===== config.mk =====
export PLATFORM = asap7
export DESIGN_NAME = ft_cmd_rx
export DESIGN_NICKNAME = d
export VERILOG_FILES = /design/src/rtl/ft_cmd_pkg.sv /design/src/rtl/ft245_rd_if.sv /design/src/rtl/ft_cmd_rx.sv
export SDC_FILE = /design/constraint.sdc
export NUM_CORES = 1
export LEC_CHECK = 0
export ABC_AREA = 1
export BUFFER_PORTS_ARGS = -buffer_cell BUFx4_ASAP7_75t_R
export CORE_MARGIN = 1.5
export CORE_UTILIZATION = 37
export CORNER = WC
export CTS_CLUSTER_DIAMETER = 15
export CTS_CLUSTER_SIZE = 8
export DETAILED_ROUTE_END_ITERATION = 8
export SLEW_MARGIN = 20
export SYNTH_ARGS = -nofsm -noshare
export SYNTH_HDL_FRONTEND = slang
export SYNTH_SLANG_ARGS = --single-unit

===== constraint.sdc =====
# times in ps, capacitances in fF
create_clock -name CLK_IN -period 740 [get_ports CLK_IN]
set_clock_uncertainty 5 [all_clocks]
set_input_delay 74 -clock CLK_IN [delete_from_list [all_inputs] [get_ports CLK_IN]]
set_output_delay 74 -clock CLK_IN [all_outputs]
set_load 2 [all_outputs]

===== src/rtl/ft_cmd_pkg.sv =====
// Shared constants, opcodes and FSM state types for the FT245 command receiver.
package ft_cmd_pkg;

  localparam logic [7:0] SYNC_BYTE = 8'hA5;

  localparam logic [7:0] OP_INT   = 8'h01;
  localparam logic [7:0] OP_START = 8'h02;
  localparam logic [7:0] OP_CONT  = 8'h03;
  localparam logic [7:0] OP_LED   = 8'h04;

  localparam int unsigned RD_LOW_DEF  = 3;
  localparam int unsigned RD_HIGH_DEF = 2;
  localparam int unsigned TIMEOUT_DEF = 24000;

  localparam logic [15:0] INT_DEFAULT_DEF = 16'd1000;
  localparam logic [15:0] INT_MIN_DEF     = 16'd10;

  typedef enum logic [1:0] {
    RD_IDLE,
    RD_STROBE,
    RD_RECOVER
  } rd_state_e;

  typedef enum logic [2:0] {
    P_SYNC,
    P_OP,
    P_PH,
    P_PL,
    P_CHK
  } parse_state_e;

endpackage


===== src/rtl/ft245_rd_if.sv =====
// FT245 read handshake: RXF synchronizer plus byte-reader FSM.
module ft245_rd_if
  import ft_cmd_pkg::*;
#(
  parameter int unsigned RD_LOW_CYCLES  = RD_LOW_DEF,
  parameter int unsigned RD_HIGH_CYCLES = RD_HIGH_DEF
) (
  input  logic       clk,
  input  logic       rst,
  input  logic       rxf_n,
  input  logic [7:0] d,
  input  logic       rx_en,
  output logic       rd_n,
  output logic       busy,
  output logic [7:0] rx_byte,
  output logic       rx_valid
);

  localparam int unsigned CNT_MAX = (RD_LOW_CYCLES > RD_HIGH_CYCLES) ? RD_LOW_CYCLES : RD_HIGH_CYCLES;
  localparam int unsigned CNT_W   = (CNT_MAX > 1) ? $clog2(CNT_MAX) : 1;

  logic            rxf_meta;
  logic            rxf_sync;
  rd_state_e       state, state_n;
  logic [CNT_W-1:0] cnt, cnt_n;
  logic            rd_n_n;
  logic            busy_n;
  logic [7:0]      rx_byte_n;
  logic            rx_valid_n;

  // Two-flop synchronizer for the asynchronous RXF flag (idle high).
  always_ff @(posedge clk or posedge rst) begin
    if (rst) begin
      rxf_meta <= 1'b1;
      rxf_sync <= 1'b1;
    end else begin
      rxf_meta <= rxf_n;
      rxf_sync <= rxf_meta;
    end
  end

  // Reader state and registered handshake outputs.
  always_ff @(posedge clk or posedge rst) begin
    if (rst) begin
      state    <= RD_IDLE;
      cnt      <= '0;
      rd_n     <= 1'b1;
      busy     <= 1'b0;
      rx_byte  <= 8'h00;
      rx_valid <= 1'b0;
    end else begin
      state    <= state_n;
      cnt      <= cnt_n;
      rd_n     <= rd_n_n;
      busy     <= busy_n;
      rx_byte  <= rx_byte_n;
      rx_valid <= rx_valid_n;
    end
  end

  // Next-state logic: strobe RD low, sample on the last low cycle, then precharge.
  always_comb begin
    state_n    = state;
    cnt_n      = cnt;
    rd_n_n     = rd_n;
    busy_n     = busy;
    rx_byte_n  = rx_byte;
    rx_valid_n = 1'b0;
    case (state)
      RD_IDLE: begin
        if (!rxf_sync && rx_en) begin
          state_n = RD_STROBE;
          cnt_n   = '0;
          rd_n_n  = 1'b0;
          busy_n  = 1'b1;
        end
      end
      RD_STROBE: begin
        if (cnt == CNT_W'(RD_LOW_CYCLES - 1)) begin
          state_n    = RD_RECOVER;
          cnt_n      = '0;
          rd_n_n     = 1'b1;
          rx_byte_n  = d;
          rx_valid_n = 1'b1;
        end else begin
          cnt_n = cnt + CNT_W'(1);
        end
      end
      RD_RECOVER: begin
        if (cnt == CNT_W'(RD_HIGH_CYCLES - 1)) begin
          state_n = RD_IDLE;
          cnt_n   = '0;
          busy_n  = 1'b0;
        end else begin
          cnt_n = cnt + CNT_W'(1);
        end
      end
      default: begin
        state_n = RD_IDLE;
        rd_n_n  = 1'b1;
        busy_n  = 1'b0;
      end
    endcase
  end

endmodule


===== src/rtl/ft_cmd_rx.sv =====
// Host-command receiver: frames FT245 bytes, checks them and drives control registers.
module ft_cmd_rx
  import ft_cmd_pkg::*;
#(
  parameter int unsigned RD_LOW_CYCLES  = RD_LOW_DEF,
  parameter int unsigned RD_HIGH_CYCLES = RD_HIGH_DEF,
  parameter int unsigned TIMEOUT_CYCLES = TIMEOUT_DEF,
  parameter logic [15:0] INT_DEFAULT    = INT_DEFAULT_DEF,
  parameter logic [15:0] INT_MIN        = INT_MIN_DEF
) (
  input  logic        CLK_IN,
  input  logic        RST,
  input  logic        FT_RXF,
  input  logic [7:0]  FT_D,
  input  logic        RX_EN,
  output logic        FT_RD,
  output logic        RX_BUSY,
  output logic [15:0] CMD_INT_TIME,
  output logic        CMD_START,
  output logic        CMD_CONT,
  output logic [2:0]  CMD_LED,
  output logic        CMD_ERR
);

  localparam int unsigned GAP_W = $clog2(TIMEOUT_CYCLES + 1);

  logic [7:0]       rx_byte;
  logic             rx_valid;
  parse_state_e     state, state_n;
  logic [7:0]       op, op_n, ph, ph_n, pl, pl_n;
  logic [GAP_W-1:0] gap, gap_n;
  logic [15:0]      int_time_n;
  logic             start_n, cont_n, err_n;
  logic [2:0]       led_n;
  logic [15:0]      param;

  ft245_rd_if #(
    .RD_LOW_CYCLES (RD_LOW_CYCLES),
    .RD_HIGH_CYCLES(RD_HIGH_CYCLES)
  ) u_rd (
    .clk     (CLK_IN),
    .rst     (RST),
    .rxf_n   (FT_RXF),
    .d       (FT_D),
    .rx_en   (RX_EN),
    .rd_n    (FT_RD),
    .busy    (RX_BUSY),
    .rx_byte (rx_byte),
    .rx_valid(rx_valid)
  );

  assign param = {ph, pl};

  // Parser state, frame fields, gap counter and command registers.
  always_ff @(posedge CLK_IN or posedge RST) begin
    if (RST) begin
      state        <= P_SYNC;
      op           <= 8'h00;
      ph           <= 8'h00;
      pl           <= 8'h00;
      gap          <= '0;
      CMD_INT_TIME <= INT_DEFAULT;
      CMD_START    <= 1'b0;
      CMD_CONT     <= 1'b0;
      CMD_LED      <= 3'd0;
      CMD_ERR      <= 1'b0;
    end else begin
      state        <= state_n;
      op           <= op_n;
      ph           <= ph_n;
      pl           <= pl_n;
      gap          <= gap_n;
      CMD_INT_TIME <= int_time_n;
      CMD_START    <= start_n;
      CMD_CONT     <= cont_n;
      CMD_LED      <= led_n;
      CMD_ERR      <= err_n;
    end
  end

  // Frame parser: sync hunt, field capture, checksum, opcode decode, gap timeout.
  always_comb begin
    state_n    = state;
    op_n       = op;
    ph_n       = ph;
    pl_n       = pl;
    gap_n      = (state == P_SYNC) ? '0 : gap + GAP_W'(1);
    int_time_n = CMD_INT_TIME;
    start_n    = 1'b0;
    cont_n     = CMD_CONT;
    led_n      = CMD_LED;
    err_n      = 1'b0;
    if (rx_valid) begin
      gap_n = '0;
      case (state)
        P_SYNC: if (rx_byte == SYNC_BYTE) state_n = P_OP;
        P_OP: begin
          op_n    = rx_byte;
          state_n = P_PH;
        end
        P_PH: begin
          ph_n    = rx_byte;
          state_n = P_PL;
        end
        P_PL: begin
          pl_n    = rx_byte;
          state_n = P_CHK;
        end
        P_CHK: begin
          state_n = P_SYNC;
          if (rx_byte != (op ^ ph ^ pl)) begin
            err_n = 1'b1;
          end else begin
            case (op)
              OP_INT:   int_time_n = (param < INT_MIN) ? INT_MIN : param;
              OP_START: start_n    = 1'b1;
              OP_CONT:  cont_n     = pl[0];
              OP_LED:   led_n      = pl[2:0];
              default:  err_n      = 1'b1;
            endcase
          end
        end
        default: state_n = P_SYNC;
      endcase
    end else if (state != P_SYNC && gap == GAP_W'(TIMEOUT_CYCLES - 1)) begin
      err_n   = 1'b1;
      state_n = P_SYNC;
      gap_n   = '0;
    end
  end

endmodule


# [Yosys cells after proc, flatten, opt, wreduce, memory -nomap -nowiden]
# Index checks and enable logic that the tools add are counted.
[totals] register_bits=81 inputBits=12 output_inout_bits=24 elab_cells=99
[classes] addsub=2 order_cmp=1 n_eq_ne=19 mux=33 bitwise=5 n_reduce_logical=21
[ops] op="15-bit two-way mux" count=3
[ops] op="8-bit by 2-bit equality test with 1-bit output, second input constant" count=2
[ops] op="16-bit by 4-bit < comparator with 1-bit output, second input constant" count=1
[ops] op="16-bit two-way mux" count=1
[ops] op="8-bit bitwise XOR" count=2
[ops] op="15-bit by 1-bit adder with 15-bit output, second input constant" count=1
[ops] op="15-bit equality test, second input constant" count=1
[ops] op="1-bit two-way mux" count=15
[ops] op="2-bit two-way mux" count=6
[ops] op="2-bit one-hot mux with 3 select lines" count=2
[ops] op="3-bit one-hot mux with 4 select lines" count=1
[ops] op="2-bit AND reduction" count=6
[ops] op="4-bit AND reduction" count=3
[ops] op="3-bit two-way mux" count=3
[ops] op="3-bit AND reduction" count=3
[ops] op="8-bit by 1-bit equality test with 1-bit output, second input constant" count=1
[ops] op="8-bit by 3-bit equality test with 1-bit output, second input constant" count=1
[ops] op="8-bit equality test, second input constant" count=1
[ops] op="8-bit != test" count=1
[ops] op="3-bit by 2-bit equality test with 1-bit output, second input constant" count=2
[ops] op="2-bit by 1-bit != test with 1-bit output, second input constant" count=3
[ops] op="1-bit one-hot mux with 3 select lines" count=2
[ops] op="3-bit nonzero test" count=2
[ops] op="2-bit by 1-bit equality test with 1-bit output, second input constant" count=2
[ops] op="other kinds (12)" count=16

# [Depth between registers and ports, before layout]
# Gate-level depths: netlist of run 1.
[depth] ltp_word=6 mapped_depth=11 mapped_depth_nobuf=9

# [By module]
# From an unflattened synthesis of run 1, not the netlist that was laid out.
[unflattened] hier_cells=469 hier_area_um2=69.678
[modules_own_cells] mod="ft_cmd_rx" instances=1 cells_per_inst=384 area_per_inst_um2=57.154 seq_area_each_um2=24.261
[modules_own_cells] mod="ft245_rd_if" instances=1 cells_per_inst=85 area_per_inst_um2=12.524 seq_area_each_um2=6.444

# [Worst setup path before layout of run 1]
# Ideal clock, no wire load.
[synth_timing] kind="reg-to-reg" from="register gap[0]" to="register gap[14]" setup_ps=41.2 arrival_ps=434.4 required_time_ps=693.8 path_slack_ps=259.4 stages_incl_launch_ff=9 path_buffers=0 synth_period_minus_slack_ps=480.6 path_cell_list="DFFASRHQNx1 -> NOR2x2 -> NAND2x2 -> NOR2x2 -> AND3x2 -> AND2x2 -> AOI21x1 -> NAND2x2 -> AOI21x1"
[synth_between] elab_chain_len=4 elab_cells_between_ends=6 cone_classes="add/sub: 1; eq/ne: 1; mux: 3; reduce/logical: 1"
[synth_lines] item="from (decl)" line_no="ft_cmd_rx.sv:31" text="logic [GAP_W-1:0] gap, gap_n;"
[synth_lines] item="from (signal assigned)" line_no="ft_cmd_rx.sv:72" text="gap <= gap_n;"
[synth_lines] item="15-bit by 1-bit adder with 15-bit output or 15-bit equality test (tied branches)" line_no="ft_cmd_rx.sv:87, ft_cmd_rx.sv:125"
[synth_lines] item="15-bit two-way mux or 1-bit logical AND (tied branches)" line_no="ft_cmd_rx.sv:87, ft_cmd_rx.sv:125"
[synth_lines] item="15-bit two-way mux (*)" line_no="ft_cmd_rx.sv:125" text="end else if (state != P_SYNC && gap == GAP_W'(TIMEOUT_CYCLES - 1)) begin"
[synth_lines] item="15-bit two-way mux (*)" line_no="ft_cmd_rx.sv:93" text="if (rx_valid) begin"
[synth_lines] item="named net gap_n[14]" line_no="ft_cmd_rx.sv:31"
# The timed path passes the listed nets; every way through them passes the cells marked *.
# A chain may end at the register's enable or synchronous reset.

# [Final worst setup path of run 1]
[layout_timing] from="register u_rd.rx_byte[3]" to="register CMD_INT_TIME[13]"
[layout_between] elab_chain_len=3
[layout_lines] item="from (decl)" line_no="ft245_rd_if.sv:15" text="output logic [7:0] rx_byte,"
[layout_lines] item="from (signal assigned)" line_no="ft245_rd_if.sv:56" text="rx_byte <= rx_byte_n;"
[layout_lines] item="8-bit != test" line_no="ft_cmd_rx.sv:111" text="if (rx_byte != (op ^ ph ^ pl)) begin"
[layout_lines] item="1-bit inverter (no line)"
[layout_lines] item="4-bit AND reduction (no line)"
[layout_lines] item="to (signal assigned)" line_no="ft_cmd_rx.sv:73" text="CMD_INT_TIME <= int_time_n;"
[layout_lines] item="to (decl)" line_no="ft_cmd_rx.sv:18" text="output logic [15:0] CMD_INT_TIME,"
# Every way passes these cells.

==> flow_summary.ini, run 1 <==
[final_layout]
drive_gt1_share_pct = 21.9
fin_nets = 588
area_growth_pct = 16.9
final_cells = 679
num_antenna_cells = 0

[clocking]
root_buffer = BUFx4
cts_tree = done
cts_resized = 0
numCtsBuffers = 9
cts.htree.levels = 3
clkTransAtPathRegs_ps = 39
clkSinkCount = 81
cts_buffer_depth = 2
clk_latency_ps = 94

[floorplanning]
io_pins = 36
coreArea_um2 = 177
num_rows = 49
initial_utilization_pct = 37.6
die_h_um = 16.4
fp.dieW_um = 16.4
dieArea_um2 = 269

[critical_path]
r2r_cells = 9
endpoint_kind = flip-flop
start_kind = flip-flop
cp_slowest_cell = DFFASRHQNx1
critPathRequiredTime_ps = 799
crit_type = reg -> reg
crit_arrival_ps = 627
r2r_end = CMD_INT_TIME[13]
path_cells = XOR2x2, XOR2x2, NOR2x1, NAND3x1, NOR2x1, NAND2x1, BUFx2, OAI21x1, NAND2x1
ff2ff_setup_slack_ps = 172
slowest_delay_ps = 141
crit_fanout = 21
reg2reg_from = u_rd.rx_byte[3]

[timing]
period_needed_ps = 568
max_freq_ghz = 1.76
fin_crit_sh_pct = 76.8
slew-limit-headroom_pct = 30.9
tightest_slew_ps = 221
tns_ps = 0
hold_viol_final = 0
maxSlewViolCount = 0
rsz0062_at_grt = false
setup_viol = 0

[drt]
drc = 0
vias = 4062
routed_wirelength_mm = 1.17
ant_nets = 0
wl_per_cell_um = 1.73
drtPass1Iterations = 3
routed_via_density = 5.98
drtIter0Drc = 125

[run_status]
status = complete, no violations

[synthesis]
synth-seq-cells = 81
syn_area_per_cell_um2 = 0.146
netlist_instances = 457
ys_seq_area_share_pct = 46.1
ys_types = 33
yosys_warnings = 1
synth_area_um2 = 66.6

[worst_hold_path]
hold_path_startpoint = FT_RXF
holdPathStages = 2
min_path_type = in -> reg
min_to = u_rd.rxf_meta

[global_route]
track_usage_pct = 5.61
grt_overflow = 0
grt_pass1_vias = 3869
grt_start_max_net_pins = 39
grt_pass1_wl_mm = 1.92

[place]
dp_hpwl_um = 917
dp.cells = 659
gp_congestion = 0.538
portBuffers = 35

[power]
power_density_nw_per_um2 = 2840
peakVddDrop_mv = 0.890
leakagePower_nw = 802

[flow_run]
drv_cap = 0
==> area by class of cell <==
cell class / instances / area [um^2]
multi-input cells: 276 / 30.7
clock inverters: 3 / 0.248
well taps: 98 / 2.86
clock buffers: 13 / 1.65
tie cells: 81 / 3.54
flip-flops and latches: 81 / 30.7
inverters: 79 / 3.50
fillers: 887 / 99.3
repair buffers: 48 / 4.64
==> kinds of logic (layout without fill, tap and decap cells) <==
group / after synthesis / count (layout) / share of synthesized area (%)
simple gates: 162 / 162 / 26.1
buf+inv: 99 / 143 / 7.75
compound gates: 87 / 87 / 13.5
flops: 81 / 81 / 46.1
xor+xnor: 27 / 27 / 6.50
other cells: 1 / 81 / 0.0657
==> state kept, by name, summed over array words and instances, names as in the netlist <==
signal	flops
CMD_INT_TIME	16
u_rd.rxf_meta	1
u_rd.busy	1
op	8
u_rd.cnt	2
pl	8
CMD_ERR	1
u_rd.rd_n	1
gap	15
CMD_LED	3
u_rd.rx_byte	8
ph	8
u_rd.rx_valid	1
u_rd.state	2
CMD_START	1
u_rd.rxf_sync	1
CMD_CONT	1
state	3
==> report_power, final <==
part           internal (mW)  total [mW]  switching (mW)
registers             0.0743      0.0871          0.0126
clock network         0.0337      0.0687          0.0350
logic                 0.0324      0.0652          0.0322
==> Yosys cell counts, drive strengths merged <==
cell type | instances | area (um^2)
AND2 | 10 | 0.875
AND3 | 10 | 0.889
AND4 | 9 | 0.991
AND5 | 1 | 0.117
AO21 | 39 | 3.41
AO221 | 1 | 0.146
AOI21 | 5 | 0.583
BUF | 20 | 1.69
DFFASRHQN | 81 | 30.7
INV | 79 | 3.47
NAND2 | 39 | 3.53
NAND3 | 24 | 3.85
NOR2 | 51 | 4.75
NOR3 | 7 | 1.39
OA21 | 7 | 0.714
OAI21 | 34 | 3.97
OAI22 | 1 | 0.146
OR2 | 2 | 0.204
OR3 | 8 | 0.700
OR4 | 1 | 0.102
TIEHI | 1 | 0.0437
XNOR2 | 6 | 0.962
XOR2 | 21 | 3.37
==> stage by stage <==
stage          instance area [um^2]  power, mW  util [%]  hold WS [ps]  worst slack (ps)
2_1_floorplan                  70.1      0.146         -          50.1               144
3_3_place_gp                   75.5      0.154      42.6          65.7               183
3_5_place_dp                   75.5      0.154      42.6          65.0               178
4_1_cts                        77.5      0.222      43.7          4.30               172
5_1_grt                        77.8      0.230      43.9         0.234               146
6_report                       77.8      0.221      43.9          8.14               172
==> cell usage in the layout (no fill, tap or decap), drive strengths merged <==
cell and count:
AND4 9, NAND2 39, AOI21 5, OR3 8, AND5 1, DFFASRHQN 81
NAND3 24, AND3 10, XNOR2 6, AO21 39, OA21 7, OR2 2
XOR2 21, AO221 1, NOR3 7, OAI21 34, OAI22 1, TIEHI 81
NOR2 51, BUF 61, OR4 1, AND2 10, INV 82
==> worst max path at each step <==
stage | start | to | slack [ps]
floorplan | RST | CMD_INT_TIME[3] | 144
CTS | u_rd.rx_byte[3] | CMD_INT_TIME[7] | 172
detailed placement | u_rd.rx_byte[3] | CMD_INT_TIME[7] | 178
finish | u_rd.rx_byte[3] | CMD_INT_TIME[13] | 172
global route | u_rd.rx_byte[3] | CMD_INT_TIME[6] | 146
global placement | u_rd.rx_byte[3] | CMD_INT_TIME[10] | 183
==> per-layer routing <==
metal	up-vias	wire length, um	global-route usage, %	part of all wire (%)
M4	27	77	1.49	6.6
M1	1591	-	-	-
M7	-	0	0	0
M3	145	561	10.7	48
M2	2299	508	13.5	43
M6	0	0	0	0
M5	0	26	1.83	2.2
==> what timing repair did <==
item | CTS | global route
endpoints found under the hold margin | 1 | 0
hold buffers | 1 | 0
setup buffers | 0 | 0
==> critical path, delay by kind of cell (launching register included) <==
family / cells / cell delay, ps
buffers and inverters: 1 / 95
flip-flops: 1 / 141
XOR/XNOR: 2 / 115
AO/OA/AOI/OAI: 1 / 37
AND/OR/NAND/NOR: 5 / 136
Power figures use the tool's default switching activity.
==> run 2, diff against run 1 <==
clock period = 590 ps   (was 740 ps; I/O delays follow)
==> run 2 against run 1 <==
  * Cell area grew 1.0%
  * Core utilization grew 0.45 points
  * Cell count grew 1.9%
  * Combinational power grew 41%
  * Global-route usage grew 0.14 points
  * Wire length grew 2.0%
  * Die area is the same
==> flow_summary.ini, run 2 (synthesis results as in run 1) <==
[run_status]
status = complete, no violations

[floorplanning]
io_pins = 36
num_rows = 49
coreArea_um2 = 177
die_h_um = 16.4
initial_utilization_pct = 37.6
fp.dieW_um = 16.4
dieArea_um2 = 269

[timing]
layout_setup_ws_ps = 60.9
max_freq_ghz = 1.89
rsz0062_at_grt = false
setup_viol = 0
maxSlewViolCount = 0
fin_crit_sh_pct = 89.7
period_needed_ps = 529
slew-limit-headroom_pct = 32.7
hold_viol_final = 0
whs_ps = 12.8
tightest_slew_ps = 215
tns_ps = 0

[clocking]
cts_buffer_depth = 2
cts.htree.levels = 3
clkSinkCount = 81
numCtsBuffers = 9
clkTransAtPathRegs_ps = 40
clk_latency_ps = 96
root_buffer = BUFx4
post-cts-setup-buffer-count = 0
cts_resized = 0
cts_tree = done
cts_hold_buf = 10

[global_route]
m4_usage_pct = 1.68
grt_pass1_wl_mm = 1.97
grt_pass1_vias = 3987
track_usage_pct = 5.74
grtUsagem2_pct = 13.7
busiest_layer = M2
grt_start_max_net_pins = 42
grt_overflow = 0
grt_use_m3_pct = 11.2

[final_layout]
top_register = CMD_INT_TIME
design_area_um2 = 78.6
area_growth_pct = 18.1
reg.largest.list = CMD_INT_TIME x16, gap x15
fin_util_pct = 44.4
largest_reg_flops = 16
num_antenna_cells = 0
final_cells = 692
most-common-layout-cells = 81 x DFFASRHQNx1, 81 x TIEHIx1, 77 x INVx1
drive_gt1_share_pct = 23.6
fin_nets = 603

[drt]
wl_m3_um = 580
wl_per_cell_um = 1.73
drtIter0Drc = 101
wl_m4_um = 75
drc = 0
routed_via_density = 5.98
routed_wirelength_mm = 1.20
ant_nets = 0
vias = 4137
drtPass1Iterations = 3
wl_m2_um = 519

[critical_path]
crit_type = reg -> reg
reg2reg_from = gap[0]
r2r_end = gap[14]
r2r_cells = 8
critPathRequiredTime_ps = 645
crit_arrival_ps = 585
endpoint_kind = flip-flop
crit_fanout = 10
crit_path_start = gap[0]
ff2ff_setup_slack_ps = 61
start_kind = flip-flop

[place]
gp_congestion = 0.539
portBuffers = 35
dpl_worst_slack_ps = 64.4
dp_hpwl_um = 947
dp.cells = 668
placed_area_um2 = 76.6

[power]
leakagePower_nw = 815
power_density_nw_per_um2 = 3360
peakVddDrop_mv = 1.17
power_uw = 264

[worst_hold_path]
min_path_type = in -> async

[flow_run]
drv_cap = 0
-- run 2: final cells by class --
class | count | area, um^2
Clock buffer | 9 | 0.919
Clock inverter | 5 | 0.408
Fill cell | 895 | 98.5
Inverter | 79 | 3.50
Multi-Input combinational cell | 276 | 30.7
Sequential cell | 81 | 30.7
Tap cell | 98 | 2.86
Tie cell | 81 | 3.54
Timing Repair Buffer | 63 | 6.01
-- run 2: how the worst max path moves through the flow --
stage,end,slack [ps]
after floorplan,CMD_INT_TIME[3],9
after global placement,gap[7],78
after detailed placement,gap[14],64
after CTS,gap[14],60
after global routing,gap[7],38
final,gap[14],61
-- run 2: power breakdown --
part	switching, mW	internal, mW
Clock	0.0443	0.0248
Combinational	0.0477	0.0439
Sequential	0.00929	0.0931
-- run 2: routing by layer --
| metal | share of wire [%] | up-vias |
|---|---|---|
| M7 | 0 | - |
| M3 | 48 | 134 |
| M5 | 1.8 | 0 |
| M6 | 0 | 0 |
| M4 | 6.3 | 25 |
| M2 | 43 | 2359 |
| M1 | - | 1619 |
-- run 2: worst max-delay path: stages (launching register included) --
cell and delay (ps):
DFFASRHQNx1 120, NOR2x2 41, NAND2x2 31, NOR2x2 29, AND3x2 41, AND2x2 34, AOI21x1 68, NAND2x2 86
AOI21x1 34
==> run 3, diff against run 2 <==
clock period = 430 ps   (was 590 ps; I/O delays follow)
==> run 3 against run 2 <==
  * The flow now finishes with violations (negative setup slack)
  * Sequential share of layout area is 2.3 points lower
  * Flip-flop and latch count did not move
  * Cell count increased by 7.9%
  * Fmax grew 17%
  * Hold slack worse by 5.0 ps
  * Sequential power rose by 36%
  * Global-route usage is 0.054 points lower
  * Critical path type unchanged
  * Critical endpoint is now CMD_START
  * Largest power group unchanged
==> flow_summary.ini, run 3 (synthesis results as in run 1) <==
[place]
gp_congestion = 0.537
dpl_worst_slack_ps = -20.8
portBuffers = 35
dp.cells = 703
dp_hpwl_um = 912
placed_area_um2 = 79.1

[final_layout]
fin_nets = 657
most-common-layout-cells = 81 x DFFASRHQNx1, 81 x TIEHIx1, 76 x INVx1
num_antenna_cells = 0
drive_gt1_share_pct = 30.4
largest_reg_flops = 16
area_growth_pct = 25.5
final_cells = 747
design_area_um2 = 83.6
top_register = CMD_INT_TIME
reg.largest.list = CMD_INT_TIME x16, gap x15

[timing]
setup_viol = 21
tns_ps = -357
slew-limit-headroom_pct = 29.6
rsz0062_at_grt = true
maxSlewViolCount = 0
layout_setup_ws_ps = -23.4
period_needed_ps = 453
hold_viol_final = 0
tightest_slew_ps = 225
whs_ps = 7.85
max_freq_ghz = 2.21
fin_crit_sh_pct = 105

[clocking]
clkTransAtPathRegs_ps = 39
cts_tree = done
clkSinkCount = 81
clk_latency_ps = 95
cts_buffer_depth = 2
root_buffer = BUFx4
cts.htree.levels = 3
numCtsBuffers = 9

[power]
power_density_nw_per_um2 = 4670
peakVddDrop_mv = 1.43
leakagePower_nw = 937

[critical_path]
endpoint_kind = flip-flop
path_cells = XOR2x2, XOR2x2, OR3x1, NOR2x1, NAND2x2, BUFx6f, BUFx2, NOR2x1
critPathRequiredTime_ps = 490
crit_family = simple AND/OR/NAND/NOR gates
start_kind = flip-flop
cp_slowest_cell = DFFASRHQNx1
crit_buf_inv = 2
slowest_delay_ps = 110
crit_fanout = 10
crit_type = reg -> reg
crit_arrival_ps = 514

[drt]
wl_per_cell_um = 1.59
drtIter0Drc = 110
ant_nets = 0
vias = 4353
drc = 0
routed_via_density = 5.83
routed_wirelength_mm = 1.19
drtPass1Iterations = 6

[flow_run]
drv_cap = 0

[floorplanning]
coreArea_um2 = 177
fp.dieW_um = 16.4
initial_utilization_pct = 37.6
num_rows = 49
io_pins = 36
dieArea_um2 = 269
die_h_um = 16.4

[global_route]
track_usage_pct = 5.69
grt_start_max_net_pins = 44
grt_pass1_vias = 4021
grt_pass1_wl_mm = 1.94
grt_overflow = 0

[run_status]
violations = negative setup slack
status = finished with violations

[worst_hold_path]
min_path_type = in -> reg
run 3: changes by cell type in the layout (fill, tap and decap cells not counted), moves of 3 or more:
cell	change
BUFx10	+5
BUFx2	+47
BUFx3	+5
INVx3	-3
run 3: timing repair:
| action | in CTS | in global routing |
|---|---|---|
| cloned | 2 | 0 |
| pin swaps | 3 | 7 |
| setup buffers | 5 | 4 |
| hold endpoints to repair | 9 | 7 |
| gates resized for setup | 7 | 3 |
| setup endpoints to repair | 29 | 33 |
| hold buffers | 11 | 7 |
run 3: through the flow:
step,total power [mW],util [%]
2_1_floorplan,0.251,-
3_3_place_gp,0.270,44.6
3_5_place_dp,0.272,44.6
4_1_cts,0.392,46.7
5_1_grt,0.407,47.2
6_report,0.391,47.2
run 3: worst paths after layout:
check	startpoint	to	slack, ps	cells past startpoint
min in group asynchronous	RST	CMD_INT_TIME[4]	28	3
worst min-delay path	FT_D[3]	u_rd.rx_byte[3]	8	3
worst max register to register	u_rd.rx_byte[4]	CMD_START	-23	8
max in group asynchronous	RST	gap[4]	247	4
worst max-delay path	u_rd.rx_byte[4]	CMD_START	-23	8
worst min register to register	u_rd.rxf_meta	u_rd.rxf_sync	62	1
run 3: where the power goes:
group	total [mW]	internal (mW)	switching [mW]	leakage (nW)
logic	0.132	0.0640	0.0677	752
clock network	0.118	0.0567	0.0610	32.4
registers	0.140	0.128	0.0125	153
total	0.391	0.248	0.141	937
run 3: metal layers:
metal	up-vias	wire length [um]	GRT usage [%]
M7	-	0	0
M6	0	0	0
M5	0	31	2.07
M4	23	64	1.29
M3	132	587	11.0
M2	2470	505	13.4
M1	1728	-	-
run 3: worst register-to-register path, stage by stage, from the launching register on:
cell and delay (ps):
DFFASRHQNx1 110, XOR2x2 62, XOR2x2 41, OR3x1 55, NOR2x1 35, NAND2x2 26, BUFx6f 40, BUFx2 36
NOR2x1 14
run 3: layout make-up:
cell class                 instances  area [um^2]
timing repair buffer             117         10.4
sequential                        81         30.7
multi-input combinational        276         30.8
tie                               81         3.54
tap                               98         2.86
clock buffer                      13         1.60
clock inverter                     2        0.219
fill                             931         93.6
inverter                          79         3.51
